### config.mk
export PLATFORM = asap7
export DESIGN_NAME = sar_sequencer
export DESIGN_NICKNAME = d
export VERILOG_FILES = /design/src/rtl/sar_seq_pkg.sv /design/src/rtl/sar_period_timer.sv /design/src/rtl/sar_sequencer.sv
export SDC_FILE = /design/constraint.sdc
export NUM_CORES = 1
export LEC_CHECK = 0
export BUFFER_PORTS_ARGS = -buffer_cell BUFx4_ASAP7_75t_R
export CORE_MARGIN = 1.2
export CORE_UTILIZATION = 30
export CORNER = BC
export CTS_CLUSTER_DIAMETER = 25
export DETAILED_ROUTE_END_ITERATION = 10
export SLEW_MARGIN = 20
export SYNTH_ARGS = -nofsm -noshare
export SYNTH_HDL_FRONTEND = slang
export SYNTH_HIERARCHICAL = 1
export SYNTH_MINIMUM_KEEP_SIZE = 0
export SYNTH_SLANG_ARGS = --single-unit
### constraint.sdc
# times in ps, capacitances in fF
create_clock -name f100m_clk -period 335 [get_ports f100m_clk]
set_input_delay 67 -clock f100m_clk [delete_from_list [all_inputs] [get_ports f100m_clk]]
set_output_delay 67 -clock f100m_clk [all_outputs]
set_load 5 [all_outputs]
### src/rtl/sar_seq_pkg.sv
// Shared definitions for the SAR ADC sequencer: FSM state encodings and
// the watchdog counter width.
package sar_seq_pkg;

  localparam logic [2:0] ST_IDLE      = 3'd0;
  localparam logic [2:0] ST_WAIT_TICK = 3'd1;
  localparam logic [2:0] ST_START     = 3'd2;
  localparam logic [2:0] ST_CONV      = 3'd3;
  localparam logic [2:0] ST_ACCUM     = 3'd4;

  typedef enum logic [2:0] {
    IDLE      = ST_IDLE,
    WAIT_TICK = ST_WAIT_TICK,
    START     = ST_START,
    CONV      = ST_CONV,
    ACCUM     = ST_ACCUM
  } state_t;

  localparam int WD_W = 8;

endpackage

### src/rtl/sar_period_timer.sv
// Trigger period down-counter: reloads from period after reaching zero and
// is held at period while the sequencer is not enabled.
module sar_period_timer #(
  parameter int PERIOD_W = 16
) (
  input  logic                f100m_clk,
  input  logic                rst,
  input  logic                enable,
  input  logic [PERIOD_W-1:0] period,
  output logic                tick
);

  logic [PERIOD_W-1:0] count;

  always_ff @(posedge f100m_clk or posedge rst) begin
    if (rst) begin
      count <= '0;
    end else if (!enable || count == '0) begin
      count <= period;
    end else begin
      count <= count - PERIOD_W'(1);
    end
  end

  // period = 0 keeps count at zero, so the tick fires every enabled cycle.
  assign tick = enable && (count == '0);

endmodule

### src/rtl/sar_sequencer.sv
// SAR ADC control stage: periodic start requests, conversion tracking with
// a watchdog, oversampling average and a valid/ready result port.
module sar_sequencer
  import sar_seq_pkg::*;
#(
  parameter int NSTEP    = 10,
  parameter int OSR_LOG2 = 2,
  parameter int PERIOD_W = 16,
  parameter int TIMEOUT  = 64
) (
  input  logic                f100m_clk,
  input  logic                rst,
  input  logic                enable,
  input  logic [PERIOD_W-1:0] period,
  input  logic                clear,
  output logic                sar_soc,
  input  logic                sar_eoc,
  input  logic                sar_err,
  input  logic                sar_warn,
  input  logic [NSTEP-1:0]    sar_code,
  output logic [NSTEP-1:0]    data,
  output logic                data_valid,
  input  logic                data_ready,
  output logic                flag_err,
  output logic                flag_timeout,
  output logic                flag_ovr,
  output logic                flag_miss,
  output logic                busy
);

  localparam int ACC_W = NSTEP + OSR_LOG2;
  localparam int CNT_W = OSR_LOG2 + 1;
  localparam logic [CNT_W-1:0] CNT_LAST = CNT_W'((1 << OSR_LOG2) - 1);
  localparam logic [WD_W-1:0]  WD_LAST  = WD_W'(TIMEOUT - 1);

  state_t           state;
  logic [ACC_W-1:0] acc;
  logic [ACC_W-1:0] sum;
  logic [CNT_W-1:0] count;
  logic [NSTEP-1:0] code;
  logic [WD_W-1:0]  wd;
  logic             bad;
  logic             tick;

  sar_period_timer #(
    .PERIOD_W (PERIOD_W)
  ) u_timer (
    .f100m_clk (f100m_clk),
    .rst       (rst),
    .enable    (enable),
    .period    (period),
    .tick      (tick)
  );

  assign sum = acc + ACC_W'(code);

  always_ff @(posedge f100m_clk or posedge rst) begin
    if (rst) begin
      state        <= IDLE;
      sar_soc      <= 1'b0;
      data         <= '0;
      data_valid   <= 1'b0;
      flag_err     <= 1'b0;
      flag_timeout <= 1'b0;
      flag_ovr     <= 1'b0;
      flag_miss    <= 1'b0;
      busy         <= 1'b0;
      acc          <= '0;
      count        <= '0;
      code         <= '0;
      wd           <= '0;
      bad          <= 1'b0;
    end else begin
      if (data_valid && data_ready) data_valid <= 1'b0;
      if (tick && state != IDLE && state != WAIT_TICK) flag_miss <= 1'b1;
      // Free-running; only meaningful in START/CONV, where entry clears it.
      wd <= wd + WD_W'(1);

      case (state)
        IDLE: begin
          if (enable) state <= WAIT_TICK;
        end

        WAIT_TICK: begin
          if (tick) begin
            state   <= START;
            sar_soc <= 1'b1;
            busy    <= 1'b1;
            wd      <= '0;
          end else if (!enable) begin
            state <= IDLE;
            acc   <= '0;
            count <= '0;
          end
        end

        START: begin
          if (!sar_eoc) begin
            state   <= CONV;
            sar_soc <= 1'b0;
            wd      <= '0;
            bad     <= 1'b0;
          end else if (wd == WD_LAST) begin
            state        <= WAIT_TICK;
            sar_soc      <= 1'b0;
            busy         <= 1'b0;
            flag_timeout <= 1'b1;
            acc          <= '0;
            count        <= '0;
          end
        end

        CONV: begin
          bad <= bad | sar_err | sar_warn;
          if (sar_eoc) begin
            state <= ACCUM;
            code  <= sar_code;
          end else if (wd == WD_LAST) begin
            state        <= WAIT_TICK;
            busy         <= 1'b0;
            flag_timeout <= 1'b1;
            acc          <= '0;
            count        <= '0;
          end
        end

        ACCUM: begin
          state <= enable ? WAIT_TICK : IDLE;
          busy  <= 1'b0;
          if (bad) begin
            flag_err <= 1'b1;
            acc      <= '0;
            count    <= '0;
          end else if (count == CNT_LAST) begin
            data       <= sum[ACC_W-1:OSR_LOG2];
            data_valid <= 1'b1;
            if (data_valid && !data_ready) flag_ovr <= 1'b1;
            acc        <= '0;
            count      <= '0;
          end else if (!enable) begin
            acc   <= '0;
            count <= '0;
          end else begin
            acc   <= sum;
            count <= count + CNT_W'(1);
          end
        end

        default: state <= IDLE;
      endcase

      // NOTE: the last non-blocking assignment to a register in a block wins,
      // so placing clear after every set gives it priority in the same cycle.
      if (clear) begin
        flag_err     <= 1'b0;
        flag_timeout <= 1'b0;
        flag_ovr     <= 1'b0;
        flag_miss    <= 1'b0;
      end
    end
  end

endmodule

### asap7_excerpts/config.mk
# From asap7/config.mk (excerpt)
# The design's config.mk overrides what is set with ?=.
export DONT_USE_CELLS          = *x1p*_ASAP7* *xp*_ASAP7*
export DONT_USE_CELLS          += SDF* ICG*
export MIN_ROUTING_LAYER       ?= M2
export MIN_CLK_ROUTING_LAYER   ?= M4
export MAX_ROUTING_LAYER       ?= M7
### asap7_excerpts/tech.lef
# From asap7/lef/asap7_tech_1x_201209.lef (excerpt)
LAYER M2
  TYPE ROUTING ;
  DIRECTION HORIZONTAL ;
  WIDTH 0.018 ;
  PITCH 0.045 0.036 ;
END M2
LAYER M3
  TYPE ROUTING ;
  DIRECTION VERTICAL ;
  PITCH 0.036 ;
  WIDTH 0.018 ;
END M3
LAYER M4
  TYPE ROUTING ;
  DIRECTION HORIZONTAL ;
  PITCH 0.048 ;
  WIDTH 0.024 ;
END M4
LAYER M5
  TYPE ROUTING ;
  DIRECTION VERTICAL ;
  PITCH 0.048 ;
  WIDTH 0.024 ;
END M5
LAYER M6
  TYPE ROUTING ;
  DIRECTION HORIZONTAL ;
  PITCH 0.064 ;
  WIDTH 0.032 ;
END M6
LAYER M7
  TYPE ROUTING ;
  DIRECTION VERTICAL ;
  PITCH 0.064 ;
  WIDTH 0.032 ;
  TYPE ROUTING ;
  DIRECTION VERTICAL ;
END M7
# From asap7/lef/asap7sc7p5t_28_R_1x_220121a.lef (excerpt)
SITE asap7sc7p5t
  CLASS CORE ;
  SIZE 0.054 BY 0.270 ;
END asap7sc7p5t
### asap7_excerpts/setRC.tcl
# From asap7/setRC.tcl (excerpt)
# Resistance in kohm and capacitance in fF, per um of wire. Final timing uses extracted values instead.
set_layer_rc -layer M2 -resistance 4.62311E-02 -capacitance 1.84542E-01
set_layer_rc -layer M3 -resistance 3.63251E-02 -capacitance 1.53955E-01
set_layer_rc -layer M4 -resistance 2.03083E-02 -capacitance 1.89434E-01
set_layer_rc -layer M5 -resistance 1.93005E-02 -capacitance 1.71593E-01
set_layer_rc -layer M6 -resistance 1.18619E-02 -capacitance 1.76146E-01
set_layer_rc -layer M7 -resistance 1.25311E-02 -capacitance 1.47030E-01
set_wire_rc -signal -resistance 3.23151E-02 -capacitance 1.73323E-01
set_wire_rc -clock -resistance 5.13971E-02 -capacitance 1.44549E-01
### asap7_excerpts/cells.lib
/* Parts of the Liberty data used for synthesis and timing (excerpt, values as in the source). It
   holds, for a selection of cell families, the type with the most instances after synthesis (run
   1). Some cells of the worst setup path after synthesis (run 1) are included. Delay tables are
   given for some arcs of that path. All files have the units and conditions of the first. Other
   cells, attributes and tables are omitted. */
/* asap7/lib/NLDM/asap7sc7p5t_INVBUF_RVT_FF_nldm_220122.lib.gz */
library (asap7sc7p5t_INVBUF_RVT_FF_nldm_211120) {
  delay_model : table_lookup;
  capacitive_load_unit (1,ff);
  leakage_power_unit : "1pW";
  time_unit : "1ps";
  voltage_unit : "1V";
  nom_temperature : 0;
  nom_voltage : 0.77;
  operating_conditions (PVT_0P77V_0C) {
    process : 1;
    temperature : 0;
    voltage : 0.77;
  }
  cell (INVx1_ASAP7_75t_R) {
    area : 0.04374;
    leakage_power () {
      value : 32.6162;
    }
    pin (Y) {
      direction : output;
      function : "!A";
    }
    pin (A) {
      direction : input;
      capacitance : 0.683716;
      rise_capacitance : 0.683678;
      fall_capacitance : 0.683716;
    }
  }
}
/* asap7/lib/NLDM/asap7sc7p5t_OA_RVT_FF_nldm_211120.lib.gz */
library (asap7sc7p5t_OA_RVT_FF_nldm_211120) {
  cell (OA21x2_ASAP7_75t_R) {
    area : 0.10206;
    leakage_power () {
      value : 118.393;
    }
    pin (Y) {
      direction : output;
      function : "(A1 * B) + (A2 * B)";
    }
    pin (A1) {
      direction : input;
      capacitance : 0.618357;
      rise_capacitance : 0.61012;
      fall_capacitance : 0.618357;
    }
    pin (A2) {
      direction : input;
      capacitance : 0.64849;
      rise_capacitance : 0.64849;
      fall_capacitance : 0.648421;
    }
    pin (B) {
      direction : input;
      capacitance : 0.636321;
      rise_capacitance : 0.636321;
      fall_capacitance : 0.629252;
    }
  }
}
/* asap7/lib/NLDM/asap7sc7p5t_SIMPLE_RVT_FF_nldm_211120.lib.gz */
library (asap7sc7p5t_SIMPLE_RVT_FF_nldm_250407) {
  lu_table_template (delay_template_7x7) {
    variable_1 : input_net_transition;
    variable_2 : total_output_net_capacitance;
  }
  cell (AND3x1_ASAP7_75t_R) {
    area : 0.08748;
    pin (Y) {
      direction : output;
      function : "(A * B * C)";
      timing () {
        related_pin : "C";
        timing_sense : positive_unate;
        timing_type : combinational;
        cell_rise (delay_template_7x7) {
          index_1 ("5, 10, 20, 40, 80, 160, 320");
          index_2 ("0.72, 1.44, 2.88, 5.76, 11.52, 23.04, 46.08");
          values ( \
            "17.1344, 19.7394, 24.1915, 32.1907, 47.435, 77.6336, 137.918", \
            "17.804, 20.4043, 24.8589, 32.8505, 48.1122, 78.3154, 138.603", \
            "19.0026, 21.6116, 26.0782, 34.0846, 49.3432, 79.5548, 139.834", \
            "20.7297, 23.4116, 27.9541, 36.0842, 51.4143, 81.6178, 141.896", \
            "23.4045, 26.1564, 30.7353, 38.9204, 54.353, 84.6764, 144.965", \
            "27.0181, 29.9648, 34.7576, 43.1155, 58.604, 88.9535, 149.403", \
            "31.4445, 34.7351, 39.9432, 48.6956, 64.5387, 95.1238, 155.654" \
          );
        }
      }
    }
    pin (A) {
      direction : input;
      capacitance : 0.653322;
      rise_capacitance : 0.652422;
      fall_capacitance : 0.653322;
    }
    pin (B) {
      direction : input;
      capacitance : 0.612447;
      rise_capacitance : 0.612447;
      fall_capacitance : 0.601276;
    }
    pin (C) {
      direction : input;
      capacitance : 0.645417;
      rise_capacitance : 0.645417;
      fall_capacitance : 0.633478;
    }
  }
}
/* asap7/lib/NLDM/asap7sc7p5t_SEQ_RVT_FF_nldm_220123.lib */
library (asap7sc7p5t_SEQ_RVT_FF_nldm_220123) {
  lu_table_template (delay_template_7x7) {
    variable_1 : input_net_transition;
    variable_2 : total_output_net_capacitance;
  }
  cell (DFFASRHQNx1_ASAP7_75t_R) {
    area : 0.37908;
    leakage_power () {
      value : 190.671;
    }
    pin (QN) {
      direction : output;
      function : "IQN";
      timing () {
        related_pin : "CLK";
        timing_sense : non_unate;
        timing_type : rising_edge;
        cell_rise (delay_template_7x7) {
          index_1 ("5, 10, 20, 40, 80, 160, 320");
          index_2 ("0.72, 1.44, 2.88, 5.76, 11.52, 23.04, 46.08");
          values ( \
            "36.9439, 40.4758, 46.3054, 55.9834, 72.4464, 103.23, 163.707", \
            "38.459, 42.001, 47.8334, 57.5094, 74.0094, 104.727, 165.441", \
            "41.1668, 44.7092, 50.5411, 60.2201, 76.7139, 107.432, 168.159", \
            "45.1073, 48.6359, 54.4694, 64.1477, 80.6348, 111.372, 172.001", \
            "50.24, 53.786, 59.6159, 69.2883, 85.7843, 116.456, 177.253", \
            "56.9003, 60.432, 66.263, 75.9417, 92.3965, 123.158, 183.723", \
            "64.9872, 68.507, 74.3301, 83.9773, 100.474, 131.281, 191.669" \
          );
        }
      }
    }
    pin (CLK) {
      direction : input;
      capacitance : 0.503152;
      rise_capacitance : 0.503152;
      fall_capacitance : 0.502958;
    }
    pin (D) {
      direction : input;
      capacitance : 0.623429;
      rise_capacitance : 0.623429;
      fall_capacitance : 0.620511;
    }
    pin (RESETN) {
      direction : input;
      capacitance : 0.802909;
      rise_capacitance : 0.802909;
      fall_capacitance : 0.800303;
    }
    pin (SETN) {
      direction : input;
      capacitance : 1.16446;
      rise_capacitance : 1.16211;
      fall_capacitance : 1.16446;
    }
    ff (IQN,IQNN) {
      clear : "!SETN";
      clocked_on : "CLK";
      next_state : "!D";
      preset : "!RESETN";
    }
  }
}
# Yosys cells after proc, flatten, opt, wreduce, memory -nomap -nowiden

Index checks and enable logic that the tools add are counted.

Eq/ne operators: 19
Add/sub/neg operators: 4
Multiplexer cells: 58
Bitwise operators: 3
Reductions and logical operators: 30

Operators with widths:

| cell                                                 | number |
|---|---|
| two-way mux 12 bit                                   | 8 |
| case mux 12 bit (4 select lines)                     | 1 |
| two-way mux 3 bit                                    | 13 |
| two-way mux 1 bit                                    | 26 |
| logical NOT 16 bit                                   | 1 |
| two-way mux 16 bit                                   | 1 |
| two-way mux 8 bit                                    | 2 |
| inequality test 2 bit (second input constant)        | 8 |
| case mux 8 bit (2 select lines)                      | 1 |
| subtractor 16 x 1 -> 16 bit (second input constant)  | 1 |
| case mux 3 bit (5 select lines)                      | 1 |
| nonzero test 2 bit                                   | 7 |
| adder 12 x 10 -> 12 bit                              | 1 |
| inequality test 3 bit (second input constant)        | 4 |
| case mux 3 bit (4 select lines)                      | 1 |
| equality test 3 x 2 -> 1 bit (second input constant) | 3 |
| AND reduction 3 bit                                  | 3 |
| adder 8 x 1 -> 8 bit (second input constant)         | 1 |
| equality test 8 x 6 -> 1 bit (second input constant) | 1 |
| AND reduction 2 bit                                  | 4 |
| AND reduction 4 bit                                  | 2 |
| case mux 1 bit (2 select lines)                      | 3 |
| nonzero test 3 bit                                   | 2 |
| logical AND 1 bit                                    | 5 |
| other kinds (12)                                     | 14 |

Word-level logic and storage cells: 129
Flip-flop bits (word level): 70
Output and inout port bits: 17

# Longest topological paths before layout

Gate-level depths: netlist (run 1).

Word-level depth: 7
Depth in mapped cells: 10

# Hierarchy

Netlist (run 1), hierarchy kept.

Modules (own cells, without submodules):

| module           | sequential area each (um^2) | times used | area each (um^2) | cells an instance |
|---|---|---|---|---|
| sar_sequencer    | 20.470                      | 1          | 48.099           | 332 |
| sar_period_timer | 6.065                       | 1          | 14.245           | 89 |

# Least setup slack after synthesis (run 1)

Ideal clock, no wire load.

Path type: register -> register
Start point: reg u_timer.count[0]
End point: reg acc[0]
Slack: 75.0 ps
Path buffers: 2
Setup time: 14.7 ps
Stages on the path, launching flop included: 11
Arrival time: 245.3 ps
Data required time: 320.3 ps
Cells stage by stage: DFFASRHQNx1 AND4x2 BUFx6f AND3x4 AND3x1 OR3x1 AOI211x1 AOI21x1 BUFx6f AO21x1 OA21x2

Longest elaborated chain between the ends: 4

RTL lines:

| what                            | line                   | text |
|---|---|---|
| start, declared                 | sar_period_timer.sv:13 | `logic [PERIOD_W-1:0] count;` |
| start signal, assigned          | sar_period_timer.sv:19 | `count <= period;` |
| start signal, assigned          | sar_period_timer.sv:21 | `count <= count - PERIOD_W'(1);` |
| logical NOT 16 bit              | sar_period_timer.sv:26 | `assign tick = enable && (count == '0);` |
| logical AND 1 bit               | sar_period_timer.sv:26 |  |
| net tick                        | sar_sequencer.sv:43    | `logic tick;` |
| inequality test 2 bit (no line) | n/a                    |  |
| AND reduction 5 bit (no line)   | n/a                    |  |
| end signal, assigned            | sar_sequencer.sv:144   | `acc <= sum;` |
| end, declared                   | sar_sequencer.sv:37    | `logic [ACC_W-1:0] acc;` |

The timed path passes the listed nets, and every way through them passes these cells.
A chain may end at the register's enable or synchronous reset.

# Final worst setup path (run 1)

Start point: reg u_timer.count[4]
End point: reg acc[7]

Same word-level chain as after synthesis.

# Use of the excerpt's cells after synthesis (run 1)

Cells by type:

| cell             | number | area (um^2) |
|---|---|---|
| DFFASRHQNx1      | 70     | 26.536 |
| INVx1            | 41     | 1.793 |
| OA21x2           | 37     | 3.776 |
| AND3x1           | 14     | 1.225 |
| other types (41) | 259    | 29.014 |
| total            | 421    | 62.344 |

# Cell delays on the worst setup path before layout (run 1)

Ideal clock, no wire load.

Path type: register -> register
Launch clock arrival: 0.0 ps

Arcs:

| cell        | pins    | edges      | input slew (ps) | fanout | output load (fF) | cell delay (ps) | arrival at the output (ps) |
|---|---|---|---|---|---|---|---|
| DFFASRHQNx1 | CLK->QN | rise->rise | 0.0             | 5      | 4.13             | 49.0            | 49.0 |
| AND4x2      | B->Y    | rise->rise | 34.6            | 3      | 3.95             | 36.1            | 85.1 |
| BUFx6f      | A->Y    | rise->rise | 20.1            | 10     | 8.58             | 18.5            | 103.5 |
| AND3x4      | A->Y    | rise->rise | 12.3            | 3      | 2.74             | 20.8            | 124.3 |
| AND3x1      | C->Y    | rise->rise | 10.2            | 4      | 2.60             | 24.0            | 148.3 |
| OR3x1       | C->Y    | rise->rise | 19.9            | 1      | 0.91             | 15.3            | 163.5 |
| AOI211x1    | A1->Y   | rise->fall | 8.3             | 1      | 1.24             | 14.0            | 177.5 |
| AOI21x1     | B->Y    | fall->rise | 21.1            | 6      | 4.39             | 22.1            | 199.6 |
| BUFx6f      | A->Y    | rise->rise | 32.3            | 10     | 6.31             | 19.5            | 219.0 |
| AO21x1      | B->Y    | rise->rise | 10.4            | 1      | 0.65             | 11.7            | 230.8 |
| OA21x2      | A2->Y   | rise->rise | 7.8             | 1      | 0.62             | 14.6            | 245.3 |

Arrival time: 245.3 ps
Data required time: 320.3 ps
Slack: 75.0 ps

==> results of run 1 <==
-- stage by stage --
step | cells | cell area (um2)
global route | 641 | 73.7
CTS | 641 | 73.7
global placement | 625 | 71.8
floorplan | 489 | 65.3
finish | 641 | 73.7
detailed placement | 625 | 71.8
-- logic make-up after synthesis --
| family | share of synthesized area |
|---|---|
| flip-flops | 0.426 |
| adder cells (fa/ha/maj) | 0.0117 |
| buffers and inverters | 0.0589 |
| XOR/XNOR | 0.0933 |
| AO/OA/AOI/OAI | 0.217 |
| other | 0.00140 |
| AND/OR/NAND/NOR | 0.192 |
-- layout make-up --
type                    count  area share
clock buffers              14      0.0232
clock inverters             2     0.00198
inverters                  42      0.0251
multi-input cells         287       0.435
flip-flops and latches     70       0.360
well taps                 104      0.0412
tie cells                  70      0.0416
repair buffers             52      0.0717
-- metal layers --
metal / part of all wire / up-vias
M1: - / 1586
M2: 0.41 / 2326
M3: 0.49 / 189
M4: 0.066 / 47
M5: 0.030 / 0
M6: 0 / 0
M7: 0 / -
-- cells in the final DEF (no fill, tap or decap), drive strengths merged, types with 5 or more instances in the layout --
cell type  instances
DFFASRHQN         70
TIEHI             70
BUF               66
INV               44
OA21              37
AO21              34
NAND2             30
AND2              25
XNOR2             23
OR3               20
AND3              16
AOI21             13
XOR2              13
OAI21              9
AND4               9
OR2                7
NOR2               7
OAI22              5
OA22               5
AO32               5
-- state kept, by name, indices dropped and copies added, names as in the netlist, 3 cells and up --
name and count:
acc 12, state 3, wd 8, count 3, data 10, code 10, u_timer/count 16
-- worst paths after layout --
| path | start | end | slack (ps) | cells after the start |
|---|---|---|---|---|
| setup / recovery | u_timer/count[4]$_DFF_PP0_ | acc[7]$_DFFE_PP0P_ | 48 | 8 |
| hold / removal | data_ready | data_valid$_DFF_PP0_ | 29 | 2 |
| setup reg to reg | u_timer/count[4]$_DFF_PP0_ | acc[7]$_DFFE_PP0P_ | 48 | 8 |
| hold reg to reg | flag_ovr$_DFFE_PP0P_ | flag_ovr$_DFFE_PP0P_ | 40 | 1 |
| max in group asynchronous | rst | data[4]$_DFFE_PP0P_ | 240 | 3 |
| min in group asynchronous | rst | u_timer/count[12]$_DFF_PP0_ | 46 | 2 |
-- critical path, stage by stage (launching register included) --
cell,delay [ps]
DFFASRHQNx1,54
AND4x1,49
AND3x4,29
AND3x1,26
OR3x1,16
AOI211x1,15
AOI21x1,43
AND2x2,26
OR4x1,12
-- power by group through the flow --
stage	registers (uW)	logic (uW)	clock network, uW
floorplan	290	171	0
global placement	300	181	0
detailed placement	301	184	0
CTS	295	184	245
global route	298	193	254
finish	295	184	241
==> key figures, run 1 <==
Run status
  • Run status: completed

Layout
  • Final Core Density: 0.365
  • Area grow syn2layout: 18.1%
  • Antenna Cells: 0
  • Fillcell total: 966
  • Nets@finish: 567
  • Area of the multi-input gates: between 30 and 40 um2
  • Share of cells above drive strength 1: 0.380
  • Register area: roughly 27 um2

Global routing
  • Global Route M2 Usage: 0.117
  • M4 Use GR: 0.0175
  • GR Layer Usage M3: 0.105
  • Overflow after GRT: 0
  • Vias in the first global route: just over 4000
  • GRT Total Usage: 0.0525
  • Largest net degree at the start of global routing: 55
  • GR peak layer: M2
  • Global-route wire length before repair: 1930 um

Placed design
  • IO buf count: 50
  • GPL Wtd Cong: ~0.54
  • Place WS: approximately 53 ps
  • Post-DP HPWL: a little under 900 um

Power and ir drop
  • Cell Int Power: 487 uW
  • Cell Pwr Density: approximately 10000 mW/mm2
  • Sw Ratio: 0.323
  • Gate power share: 0.255
  • Switching pwr: 233 uW
  • Pwr Total: slightly above 700 uW
  • Peak supply drop: roughly 2.7 mV
  • Sequential Power Share: 0.410
  • Clk network pwr share: 0.334
  • Leak: approximately 0.040 uW

Timing
  • Final setup fails: 0
  • Unrepaired setup endpoints after global routing: false
  • FMAX: around 3500 MHz
  • Final Max Tran Viols: 0
  • Worst Tran Pin Value: about 150 ps
  • Fin. Hold Viols: 0
  • Period Utilization, post-route: 0.857
  • Min Tclk post-route: roughly 290 ps
  • Setup_tns: 0 ps
  • Final hold slack: roughly 29 ps
  • Post-route setup slack: around 48 ps
  • Max_slew headroom: 0.545
  • Clock Skew: 3.26 ps

Yosys
  • Most frequent cell after synthesis: DFFASRHQNx1
  • Synth Flop Type: DFFASRHQNx1
  • Post-synthesis cell count: approximately 420
  • Ys async rst share: 1.00
  • Most area-consuming cells after synthesis: DFFASRHQNx1 43%, OA21x2 6.1%, XNOR2x2 5.1%
  • Post-synthesis cell area: ~62 um2
  • Leading area contributor after synthesis: DFFASRHQNx1
  • Top cells by count, synth: 70 x DFFASRHQNx1, 41 x INVx1, 37 x OA21x2
  • Seq/Total Area, Yosys: 0.426
  • Yosys warns: 33
  • Synth top area share: 0.426
  • FF+latch count, synth: 70
  • Yosys cell types: 45
  • Syn Area/Cell: 0.148 um2

Clock tree
  • Worst skew pair latency: approximately 47 ps
  • CTS Sinks: 70
  • H-Tree Level Count: 3
  • Post-CTS Resized: 0
  • Root buffer cell: BUFx4
  • CTS tree: done
  • CTS buffer count: 9
  • Deepest clock path buffer count: 2
  • # Post-CTS Setup Buffers: 0
  • Hold_buf cts: 0
  • CTS clk-pin slew, worst paths: 18 ps

Route
  • ANT nets after route: 0
  • WL M2: about 490 um
  • WL final: 1180 um
  • Drt drc: 0
  • Vias per std cell: approximately 6.5
  • DRT Pass-1 Iters: 4
  • M4 WL post-DR: around 78 um
  • Vias: 4148
  • M3 WL: approximately 580 um
  • Iter 0 DRT Violations: 107
  • Drt wl/cell: 1.85 um

Flow run
  • Max-Cap Viols: 0

Die
  • Initial Utilization: 0.309
  • Die ar.: about 280 um2
  • Die width: 16.8 um
  • Row count: 52
  • # IOs: 51
  • Core Box Area: 202 um2
  • Die Y: around 17 um

Worst setup path
  • Worst endpoint data arrival time: ~320 ps
  • CP Capture Type: flip-flop
  • Critical path peak fanout: 15
  • CP Class: reg -> reg
  • Setup crit start kind: flip-flop
  • CP required: 368 ps

Min path
  • Hold Path Class: in -> reg
Power figures use the tool's default switching activity.
==> run 2: changes to the inputs <==
ABC_AREA = 0   (was default)
CORE_UTILIZATION = 45   (was 30)
PLACE_DENSITY = 0.65   (was default)
==> run 2 against run 1 <==
Total power rose by 3.5%. Combinational power barely moved. Die area fell by 29%. Clock skew fell by 0.50 ps. Critical path depth did not move. Register-to-register slack got worse by 2 ps. Worst hold slack improved by 0.15 ps. Highest routed layer unchanged.
==> key figures, run 2 (same netlist as run 1, synthesis figures left out) <==
Run status
  • Run status: completed

Placed design
  • Post-DP HPWL: 815 um (-8.1%)
  • Placed cell areas: 71.3 um2 (-0.65%)
  • Inst Count DP: 607 (-2.9%)
  • GPL Wtd Cong: 0.540 (-0.48%)
  • IO buf count: 50 (unchanged)

Timing
  • Worst Tran Pin Value: 146 ps (+0.639 ps)
  • Max_slew headroom: 0.543 (-0.00200)
  • Unrepaired setup endpoints after global routing: false
  • Min Tclk post-route: 290 ps (+2.44 ps)
  • FMAX: 3450 MHz (-0.84%)
  • Clock Skew: 2.76 ps (-0.499 ps)
  • Setup_tns: 0 ps (unchanged)
  • Period Utilization, post-route: 0.865 (+0.00728)
  • Fin. Hold Viols: 0 (unchanged)
  • Final setup fails: 0 (unchanged)
  • Final Max Tran Viols: 0 (unchanged)

Layout
  • Area grow syn2layout: 17.8%
  • Most frequent cells in the layout: 70 x DFFASRHQNx1, 70 x TIEHIx1, 59 x BUFx4, 41 x INVx1, 37 x OA21x2
  • Registers with the most flip-flops: u_timer/count (16), acc (12)
  • Nets@finish: 567 (unchanged)
  • Max FFs per register: 16 (unchanged)
  • Biggest register: u_timer/count
  • Antenna Cells: 0 (unchanged)
  • Share of cells above drive strength 1: 0.380 (unchanged)
  • Non-filler cells in the finished layout: 623 (-2.8%)
  • Final Core Density: 0.540 (+0.175)
  • Post-route cell area: 73.5 um2 (-0.28%)

Clock tree
  • Worst skew pair latency: 47 ps (about the same)
  • Post-CTS Resized: 0 (unchanged)
  • CTS Sinks: 70 (unchanged)
  • CTS buffer count: 9 (unchanged)
  • CTS tree: done
  • # Post-CTS Setup Buffers: 0 (unchanged)
  • CTS clk-pin slew, worst paths: 17 ps (about the same)
  • Hold_buf cts: 0 (unchanged)
  • H-Tree Level Count: 3 (unchanged)
  • Deepest clock path buffer count: 2 (unchanged)
  • Root buffer cell: BUFx4

Worst setup path
  • R2r endpoint: acc[7]$_DFFE_PP0P_
  • Worst endpoint data arrival time: 323 ps (+3 ps)
  • CP required: 369 ps (about the same)
  • Critical path peak fanout: 15 (unchanged)
  • Flop-to-flop setup slack: 45 ps (-2 ps)
  • CP Capture Type: flip-flop
  • Setup crit start kind: flip-flop
  • Critical register-to-register path startpoint: u_timer/count[0]$_DFF_PP0_
  • CP Class: reg -> reg
  • Reg2reg path depth: 8 (unchanged)

Route
  • Vias per std cell: 6.69 (+3.4%)
  • Vias: 4168 (+0.48%)
  • Iter 0 DRT Violations: 115 (+7.5%)
  • ANT nets after route: 0 (unchanged)
  • Drt drc: 0 (unchanged)
  • WL final: 1090 um (-7.5%)
  • Drt wl/cell: 1.76 um (-4.9%)
  • DRT Pass-1 Iters: 4 (unchanged)

Power and ir drop
  • Leak: 0.0402 uW (+0.88%)
  • Peak supply drop: 3.44 mV (+27%)
  • Cell Pwr Density: 10100 mW/mm2 (+3.8%)
  • Pwr Total: 745 uW (+3.5%)

Die
  • Die width: 14.2 um (-16%)
  • Initial Utilization: 0.458 (+0.149)
  • Row count: 43 (-17%)
  • Core Box Area: 136 um2 (-33%)
  • Die Y: 14.2 um (-16%)
  • Die ar.: 201 um2 (-29%)
  • # IOs: 51 (unchanged)

Min path
  • Hold depth: 2 (unchanged)
  • Hold Path Class: in -> reg
  • Worst hold endpoint: data_valid$_DFF_PP0_
  • Hold wc startpoint: data_ready

Global routing
  • Overflow after GRT: 0 (unchanged)
  • GRT Total Usage: 0.0700 (+0.0175)
  • Global-route wire length before repair: 1780 um (-7.5%)
  • Largest net degree at the start of global routing: 36 (-35%)
  • Vias in the first global route: 3876 (-3.7%)

Flow run
  • Max-Cap Viols: 0 (unchanged)
[run 2: cell types whose count changed in the layout (fill, tap and decap cells not counted)]
cell | previous run | this run
BUFx3 | 2 | 1
BUFx8 | 1 | 2
BUFx2 | 2 | 1
BUFx6f | 0 | 1
INVx3 | 2 | 1
BUFx12 | 2 | 3
[run 2: power breakdown]
part	switching [uW]	total (uW)	internal, uW
clock network	111	267	156
registers	39.1	295	256
logic	79.6	183	103
[run 2: per-stage QoR]
step                hold WS (ps)  setup slack (ps)
floorplan                   37.8              75.0
global placement            39.2              55.6
detailed placement          39.6              48.4
CTS                         27.2              46.2
global route                25.6              36.6
finish                      29.0              45.3
[run 2: how the worst max path moves through the flow]
stage	startpoint	endpoint	slack [ps]	depth (start not counted)
2_1_floorplan	u_timer/count[0]$_DFF_PP0_	acc[0]$_DFFE_PP0P_	75	10
5_1_grt	u_timer/count[0]$_DFF_PP0_	acc[7]$_DFFE_PP0P_	37	8
3_5_place_dp	u_timer/count[0]$_DFF_PP0_	acc[7]$_DFFE_PP0P_	48	8
3_3_place_gp	u_timer/count[0]$_DFF_PP0_	acc[7]$_DFFE_PP0P_	56	8
4_1_cts	u_timer/count[0]$_DFF_PP0_	acc[7]$_DFFE_PP0P_	46	8
6_report	u_timer/count[0]$_DFF_PP0_	acc[7]$_DFFE_PP0P_	45	8
[run 2: layer usage]
metal | wire length [um] | vias up | share of wire | global-route usage
M7 | 0 | - | 0 | 0
M1 | - | 1588 | - | -
M4 | 90 | 41 | 0.082 | 0.0211
M3 | 508 | 200 | 0.46 | 0.130
M2 | 448 | 2339 | 0.41 | 0.163
M5 | 45 | 0 | 0.041 | 0.0313
M6 | 0 | 0 | 0 | 0
[run 2: area by class of cell]
cell class	instances	area [um2]
fill	716	62.6
tie	70	3.06
sequential	70	26.5
tap	86	2.51
clock inverter	1	0.0729
multi-input combinational	287	32.0
timing repair buffer	52	5.34
clock buffer	15	2.04
inverter	42	1.85
[run 2: critical path, cell delays in order (launching register included)]
cell	delay, ps
DFFASRHQNx1	55
AND4x2	49
AND3x4	28
AND3x1	26
OR3x1	16
AOI211x1	14
AOI21x1	43
AND2x2	26
OR4x1	13
==> run 3: changes to the inputs <==
CTS_BUF_LIST = BUFx4_ASAP7_75t_R   (was default)
==> run 3 against run 2 <==
First-iteration DRC count up 1.7%. Combinational power about the same. Non-clock buffer count unchanged. Global-route usage about the same. Worst hold slack better by 0.19 ps. Register-to-register slack about the same. Wire length down 0.55%.
==> key figures, run 3 (same netlist as run 1, synthesis figures left out) <==
Run status
  • Run status: completed

Timing
  • FMAX: 3470 MHz (+0.42%)
  • Worst Tran Pin Value: 148 ps (+1.75 ps)
  • Period Utilization, post-route: 0.861 (-0.00361)
  • Unrepaired setup endpoints after global routing: false
  • Min Tclk post-route: 288 ps (-1.21 ps)
  • Fin. Hold Viols: 0 (unchanged)
  • Max_slew headroom: 0.538 (-0.00546)
  • Setup_tns: 0 ps (unchanged)
  • Final hold slack: 29.1 ps (+0.192 ps)
  • Final Max Tran Viols: 0 (unchanged)
  • Clock Skew: 2.86 ps (+0.0960 ps)
  • Final setup fails: 0 (unchanged)

Flow run
  • Max-Cap Viols: 0 (unchanged)

Route
  • Drt wl/cell: 1.75 um (-0.55%)
  • Vias per std cell: 6.65 (-0.58%)
  • WL final: 1090 um (-0.55%)
  • M4 WL post-DR: 94 um (+4.4%)
  • DRT Pass-1 Iters: 4 (unchanged)
  • Drt drc: 0 (unchanged)
  • M3 WL: 510 um (+0.39%)
  • Iter 0 DRT Violations: 117 (+1.7%)
  • Vias: 4144 (-0.58%)
  • ANT nets after route: 0 (unchanged)
  • WL M2: 440 um (-1.8%)

Layout
  • Area grow syn2layout: 16.7%
  • Nets@finish: 567 (unchanged)
  • Register area: 26.5 um2 (unchanged)
  • Area of the multi-input gates: 32.0 um2 (unchanged)
  • Biggest register: u_timer/count
  • Non-filler cells in the finished layout: 623 (unchanged)
  • Registers with the most flip-flops: u_timer/count (16), acc (12)
  • Share of cells above drive strength 1: 0.380 (unchanged)
  • Max FFs per register: 16 (unchanged)
  • Antenna Cells: 0 (unchanged)
  • Fillcell total: 726 (+1.4%)
  • Most frequent cells in the layout: 70 x DFFASRHQNx1, 70 x TIEHIx1, 60 x BUFx4, 41 x INVx1, 37 x OA21x2

Clock tree
  • Deepest clock path buffer count: 2 (unchanged)
  • CTS Sinks: 70 (unchanged)
  • H-Tree Level Count: 3 (unchanged)
  • Post-CTS Resized: 0 (unchanged)
  • Worst skew pair latency: 47 ps (about the same)
  • Root buffer cell: BUFx4
  • # Post-CTS Setup Buffers: 0 (unchanged)
  • CTS clk-pin slew, worst paths: 17 ps (about the same)
  • CTS tree: done
  • CTS buffer count: 9 (unchanged)
  • Hold_buf cts: 0 (unchanged)

Global routing
  • M4 Use GR: 0.0211 (unchanged)
  • Global-route wire length before repair: 1780 um (-0.22%)
  • GR Layer Usage M3: 0.130 (+0.000155)
  • Overflow after GRT: 0 (unchanged)
  • Largest net degree at the start of global routing: 36 (unchanged)
  • GR peak layer: M2
  • Vias in the first global route: 3876 (unchanged)
  • GRT Total Usage: 0.0697 (-0.000283)
  • Global Route M2 Usage: 0.163 (unchanged)

Die
  • Initial Utilization: 0.458 (unchanged)
  • Core Box Area: 136 um2 (unchanged)
  • Die ar.: 201 um2 (unchanged)
  • Die Y: 14.2 um (unchanged)
  • # IOs: 51 (unchanged)
  • Die width: 14.2 um (unchanged)
  • Row count: 43 (unchanged)

Placed design
  • Inst Count DP: 607 (unchanged)
  • Post-DP HPWL: 815 um (unchanged)
  • IO buf count: 50 (unchanged)
  • GPL Wtd Cong: 0.540 (unchanged)

Worst setup path
  • Worst endpoint data arrival time: 322 ps (about the same)
  • CP max-delay cell: DFFASRHQNx1
  • CP required: 369 ps (about the same)
  • CP Class: reg -> reg
  • Critical path peak fanout: 15 (unchanged)
  • Crit path cell chain: AND4x2, AND3x4, AND3x1, OR3x1, AOI211x1, AOI21x1, AND2x2, OR4x1
  • CP Capture Type: flip-flop
  • Crit-path max cell delay: 55 ps (about the same)
  • Setup crit start kind: flip-flop

Power and ir drop
  • Cell Pwr Density: 9180 mW/mm2 (-9.5%)
  • Leak: 0.0395 uW (-2.0%)
  • Peak supply drop: 3.85 mV (+12%)

Min path
  • Hold Path Class: in -> reg
-- run 3: layout make-up --
| cell class | count | share of cell area |
|---|---|---|
| sequential | 70 | 0.365 |
| multi-input combinational | 287 | 0.441 |
| timing repair buffer | 52 | 0.0734 |
| clock inverter | 6 | 0.00501 |
| clock buffer | 10 | 0.0140 |
| inverter | 42 | 0.0255 |
| tap | 86 | 0.0345 |
| tie | 70 | 0.0421 |
-- run 3: power breakdown --
part / switching [uW] / total, uW / internal [uW] / leakage, uW
Sequential: 39.1 / 295 / 256 / 0.00762
Clock: 112 / 190 / 77.2 / 0.000973
Combinational: 79.4 / 183 / 103 / 0.0309
-- run 3: worst max-delay path, delay by kind of cell (launching register included) --
kind / cells / cell delay (ps)
simple gates: 6 / 158
compound gates: 2 / 57
flops: 1 / 55
-- run 3: stage by stage --
step                      power, uW  utilization  area, um2  setup WS (ps)
final                           667        0.535       72.7           46.5
after global routing            691        0.535       72.7           36.3
after CTS                       672        0.535       72.7           46.5
after detailed placement        484        0.524       71.3           48.4
after global placement          481        0.524       71.3           55.6
after floorplan                 461            -       65.3           75.0
-- run 3: worst paths after layout --
kind | slack (ps) | depth (start not counted) | endpoint | from
hold reg to reg | 40 | 1 | flag_miss$_DFFE_PP0P_ | flag_miss$_DFFE_PP0P_
min in group asynchronous | 48 | 2 | u_timer/count[2]$_DFF_PP0_ | rst
hold / removal | 29 | 2 | data_valid$_DFF_PP0_ | data_ready
setup / recovery | 47 | 8 | acc[7]$_DFFE_PP0P_ | u_timer/count[0]$_DFF_PP0_
max in group asynchronous | 212 | 3 | acc[0]$_DFFE_PP0P_ | rst
setup reg to reg | 47 | 8 | acc[7]$_DFFE_PP0P_ | u_timer/count[0]$_DFF_PP0_
-- run 3: routing by layer --
metal  up-vias  share of wire
M1        1588              -
M2        2307           0.40
M3         210           0.47
M4          39          0.086
M5           0          0.040
M6           0              0
M7           -              0
